$ cat src/rtl/wb_regfile.sv
// Writeback stage merged with the architectural register file: wb value select, 2 read ports,
// registered commit record and retired-write counter. Optional forwarding: WB_BYPASS_EN.
`ifndef DSIZE
`define DSIZE 32
`endif
`ifndef ASIZE
`define ASIZE 5
`endif
`ifndef ISIZE
`define ISIZE 32
`endif

module wb_regfile #(
  parameter int unsigned DSIZE = `DSIZE,
  parameter int unsigned ASIZE = `ASIZE,
  parameter int unsigned ISIZE = `ISIZE,
  parameter int unsigned CNT_W = 32
) (
  input  logic             clk,
  input  logic             rst,
  input  logic             wen,
  input  logic [ASIZE-1:0] w_addr,
  input  logic [DSIZE-1:0] w_data,
  input  logic             MemtoReg,
  input  logic [DSIZE-1:0] readMem,
  input  logic [ISIZE-1:0] PC,
  input  logic [ASIZE-1:0] raddr1,
  input  logic [ASIZE-1:0] raddr2,
  output logic [DSIZE-1:0] rdata1,
  output logic [DSIZE-1:0] rdata2,
  output logic             commit_valid,
  output logic [ISIZE-1:0] commit_pc,
  output logic [ASIZE-1:0] commit_addr,
  output logic [DSIZE-1:0] commit_data,
  output logic [CNT_W-1:0] commit_count
);

  localparam int unsigned NumRegs = 2 ** ASIZE;

  logic [DSIZE-1:0] r_regs [NumRegs];
  logic             r_valid;
  logic [ISIZE-1:0] r_pc;
  logic [ASIZE-1:0] r_addr;
  logic [DSIZE-1:0] r_data;
  logic [CNT_W-1:0] r_count;

  logic [DSIZE-1:0] w_wb_val;
  logic             w_reg_we;

  assign w_wb_val = MemtoReg ? readMem : w_data;
  assign w_reg_we = wen && (w_addr != '0);

  always_ff @(posedge clk or negedge rst) begin
    if (!rst) begin
      for (int i = 0; i < NumRegs; i++) begin
        r_regs[i] <= '0;
      end
    end else if (w_reg_we) begin
      r_regs[w_addr] <= w_wb_val;
    end
  end

  // Commit record captures every retired write, including the r0 ones.
  always_ff @(posedge clk or negedge rst) begin
    if (!rst) begin
      r_valid <= 1'b0;
      r_pc    <= '0;
      r_addr  <= '0;
      r_data  <= '0;
      r_count <= '0;
    end else begin
      r_valid <= wen;
      if (wen) begin
        r_pc    <= PC;
        r_addr  <= w_addr;
        r_data  <= w_wb_val;
        r_count <= r_count + CNT_W'(1);
      end
    end
  end

  always_comb begin
    rdata1 = (raddr1 == '0) ? '0 : r_regs[raddr1];
    rdata2 = (raddr2 == '0) ? '0 : r_regs[raddr2];
`ifdef WB_BYPASS_EN
    // Forward only when the write will actually land on the coming edge.
    if (rst && w_reg_we && (raddr1 == w_addr)) begin
      rdata1 = w_wb_val;
    end
    if (rst && w_reg_we && (raddr2 == w_addr)) begin
      rdata2 = w_wb_val;
    end
`endif
  end

  assign commit_valid = r_valid;
  assign commit_pc    = r_pc;
  assign commit_addr  = r_addr;
  assign commit_data  = r_data;
  assign commit_count = r_count;

endmodule

$ cat config.mk
export PLATFORM = asap7
export DESIGN_NAME = wb_regfile
export DESIGN_NICKNAME = d
export VERILOG_FILES = /design/src/rtl/wb_regfile.sv
export SDC_FILE = /design/constraint.sdc
export NUM_CORES = 2
export LEC_CHECK = 0
export ABC_CLOCK_PERIOD_IN_PS = 380
export BUFFER_PORTS_ARGS = -buffer_cell BUFx2_ASAP7_75t_R
export CELL_PAD_IN_SITES_DETAIL_PLACEMENT = 1
export CELL_PAD_IN_SITES_GLOBAL_PLACEMENT = 2
export CORE_MARGIN = 1.2
export CORE_UTILIZATION = 35
export CORNER = TC
export DETAILED_ROUTE_END_ITERATION = 10
export GPL_TIMING_DRIVEN = 0
export PLACE_DENSITY_LB_ADDON = 0.1
export SYNTH_ARGS = -nofsm -noshare
export SYNTH_HDL_FRONTEND = slang
export SYNTH_SLANG_ARGS = --single-unit
$ cat constraint.sdc
# times in ps, capacitances in fF
create_clock -name clk -period 380 [get_ports clk]
set_input_delay 57 -clock clk [delete_from_list [all_inputs] [get_ports clk]]
set_output_delay 57 -clock clk [all_outputs]
set_load 10 [all_outputs]
==> flow_metrics.env <==
export IMPL_cp_required_ps=323
export IMPL_p_total_mw=13.35
export IMPL_synth_top_area_share_pct=41.52
export IMPL_core_sq_mm=0.002838
export IMPL_r2r_slack_ps=11
export IMPL_ioPinCount=281
export IMPL_regToRegStartpoint="commit_count[2]$_DFFE_PN0P_"
export IMPL_ys_top_cells_by_area="DFFASRHQNx1, NAND2x1, OA21x2"
export IMPL_setup_viol=138
export IMPL_critical_path_endpoint="rdata2[28]"
export IMPL_yosysSeqAreaShare_pct=41.52
export IMPL_nets=9537
export IMPL_routed_wl_um=58960
export IMPL_violations="setup timing"
export IMPL_root_buffer="BUFx16f"
export IMPL_dp_hpwl_um=43480
export IMPL_switching_share_pct=34.93
export IMPL_grt_pass1_vias=76510
export IMPL_maxClockFrequency_ghz=2.069
export IMPL_drt_m2_wl_um=17810
export IMPL_p_leak_nw=864.9
export IMPL_grt_usage_pct=21.60
export IMPL_grt_start_max_net_pins=94
export IMPL_finClkSkew_ps=8.135
export IMPL_routabilityCongestion=0.7361
export IMPL_syn_inst=7662
export IMPL_critPathLaunchType="input port"
export IMPL_maxCapViolations=0
export IMPL_clk_path_buf_depth=3
export IMPL_h_tree_depth=3
export IMPL_pwr_share_clk_pct=27.5
export IMPL_crit_arrival_ps=426
export IMPL_syn_to_final_growth_pct=17.85
export IMPL_drt_iter0_drc=2756
export IMPL_hp_class="input port to flop"
export IMPL_grt_setup_unrepaired="yes"
export IMPL_cts_buffers=72
export IMPL_outcome="finished, violations left"
export IMPL_crit_fanout=10
export IMPL_switchingPower_mw=4.664
export IMPL_combPwrFrac_pct=36.6
export IMPL_power_density_mw_per_mm2=11340
export IMPL_yosysWarnings=1
export IMPL_synth_seq_cells=1094
export IMPL_internal_power_mw=8.687
export IMPL_reg2reg_to="commit_count[30]$_DFFE_PN0P_"
export IMPL_yosysTopAreaCell="DFFASRHQNx1"
export IMPL_dieArea_sq_mm=0.003116
export IMPL_syn_area_per_cell_sq_um=0.1304
export IMPL_layout_min_cycle_time_ps=483.4
export IMPL_post_route_cell_area_sq_mm=0.001177
export IMPL_final_cells=10070
export IMPL_slew_headroom_pct=12.41
export IMPL_firstDrtPassIters=6
export IMPL_rows=197
export IMPL_placed_cell_area_sq_mm=0.001091
export IMPL_r2r_cells=7
export IMPL_antenna_cells=0
export IMPL_final_layout_size_suffix_gt1_share_pct=38.64
export IMPL_grt_remaining_overflow=0
export IMPL_m3_length_um=27040
export IMPL_die_w_um=55.82
export IMPL_hold_violations=0
export IMPL_numPlacedInstances=9635
export IMPL_grt_pass1_wl_um=72600
export IMPL_port_buffers=272
export IMPL_syn_area_sq_um=998.9
export IMPL_tightest_slew_ps=280.3
export IMPL_post_place_ws_ps=-213.6
export IMPL_routed_via_density=9.741
export IMPL_critPathCaptureType="output pin"
export IMPL_drcViolationCount=0
export IMPL_ant_nets=0
export IMPL_period_share_pct=127.2
export IMPL_ir_worst_vdd_mv=6.341
export IMPL_cts_sinks=1094
export IMPL_clk_pin_slew_ps=16
export IMPL_start_util_pct=35.20
export IMPL_startpoint="raddr2[1]"
export IMPL_wire_per_inst_um=5.855
export IMPL_power_frac_seq_pct=35.9
export IMPL_hold_ws_ps=22.26
export IMPL_crit_type="input port to output pin"
export IMPL_wl_m4_um=9740
export IMPL_die_y_um=55.82
export IMPL_worst_slack_ps=-103.4
export IMPL_synth_distinct_cells=29
export IMPL_cts_tree="done"
export IMPL_insertion_delay_ps=111
export IMPL_via_count=98090
export IMPL_slew_viol_final=0
[cell type report]
type                    instances  area, sq um
fillers                     17980         1661
multi-input cells            5119        501.3
flip-flops and latches       1094        414.7
plain buffers                 766        67.55
repair buffers                593        58.33
tie cells                    1094        47.85
clock buffers                 105        36.92
inverters                     682        29.99
well taps                     593        17.29
clock inverters                24        3.178
[sequential cells by signal, summed over array words and instances (netlist names)]
register / cells
commit_count: 32
commit_addr: 5
commit_pc: 32
r_regs: 992
commit_valid: 1
commit_data: 32
[synthesized netlist by cell type]
master       number
NAND2x1        1250
BUFx6f            1
XNOR2x1           4
OA21x2         1061
BUFx2           764
OAI21x1           6
NOR2x1          161
AO221x1          96
OR5x1             8
AO33x2           11
DFFASRHQNx1    1094
AO22x1            9
AND4x1            3
AOI221x1         16
INVx1           682
OR4x1            22
OR4x2             3
OR3x1           326
XNOR2x2          25
OR2x2            12
AND3x1          133
AOI21x1          30
OA211x2         642
AO32x1            1
TIEHIx1           1
AO21x1          909
AND2x2          324
BUFx3             1
AOI22x1          67
[worst min path at each step]
stage / start / endpoint / depth (start not counted)
finish: w_data[17] / r_regs[17]$_DFFE_PN0P_ / 4
global route: w_data[27] / r_regs[539]$_DFFE_PN0P_ / 4
CTS: w_data[27] / r_regs[539]$_DFFE_PN0P_ / 4
detailed placement: commit_addr[2]$_DFFE_PN0P_ / commit_addr[2]$_DFFE_PN0P_ / 1
global placement: commit_addr[2]$_DFFE_PN0P_ / commit_addr[2]$_DFFE_PN0P_ / 1
floorplan: rst / commit_addr[0]$_DFFE_PN0P_ / 0
[kinds of logic (layout without fill, tap and decap cells)]
group           count (synthesis)  in the layout  share of synthesized area, %
other cells                     1           1094                      0.004379
buf+inv                      1448           2170                         8.586
xor+xnor                       29             29                        0.4715
flops                        1094           1094                         41.52
simple gates                 2242           2242                         19.70
compound gates               2848           2848                         29.72
[stage by stage]
stage | util [%] | TNS (ps)
after floorplan | - | 0
after global placement | 38.21 | -2055230
after detailed placement | 38.44 | -23484
after CTS | 40.95 | -6094
after global routing | 41.48 | -5346
final | 41.48 | -5689
[placed cells by master (no fill, tap or decap), drive strengths merged]
cell type  count
OAI21          6
XNOR2         29
OR4           25
OA21        1061
OR2           12
AND2         324
TIEHI       1094
CKINVDC        3
AND3         133
OA211        642
AOI22         67
DFFASRHQN   1094
AO21         909
BUF         1464
OR5            8
AO33          11
OR3          326
NAND2       1250
AO22           9
AOI21         30
AND4           3
AO32           1
INV          703
NOR2         161
AOI221        16
AO221         96
[metal layers]
layer  part of all wire (%)  GRT usage, %
M2                       30         41.93
M3                       46         42.47
M4                       17         13.15
M5                      7.2         9.089
M6                     0.17             0
M7                    0.071       0.09389
[worst max-delay path: stages]
cell,delay [ps]
BUFx2,25
BUFx3,38
BUFx2,55
OA211x2,49
OR3x1,35
OA211x2,44
OR3x2,50
OA21x2,31
BUFx6f,25
[power groups by stage]
stage	Clock (mW)	Sequential [mW]	Combinational, mW
after floorplan	0	4.74	3.44
after global placement	0	5.03	4.34
after detailed placement	0	4.88	4.40
after CTS	3.64	4.79	4.67
after global routing	3.74	4.83	4.96
final	3.67	4.79	4.89
[repair_timing]
action                                  4_1_cts  5_1_grt
resized for setup                           548      229
setup buffers                               116       66
hold buffers                                114        0
endpoints found under the setup margin       74      164
endpoints found under the hold margin       271        0
cloned                                        0       10
pin swaps                                   124      108
Power figures use the tool's default switching activity.
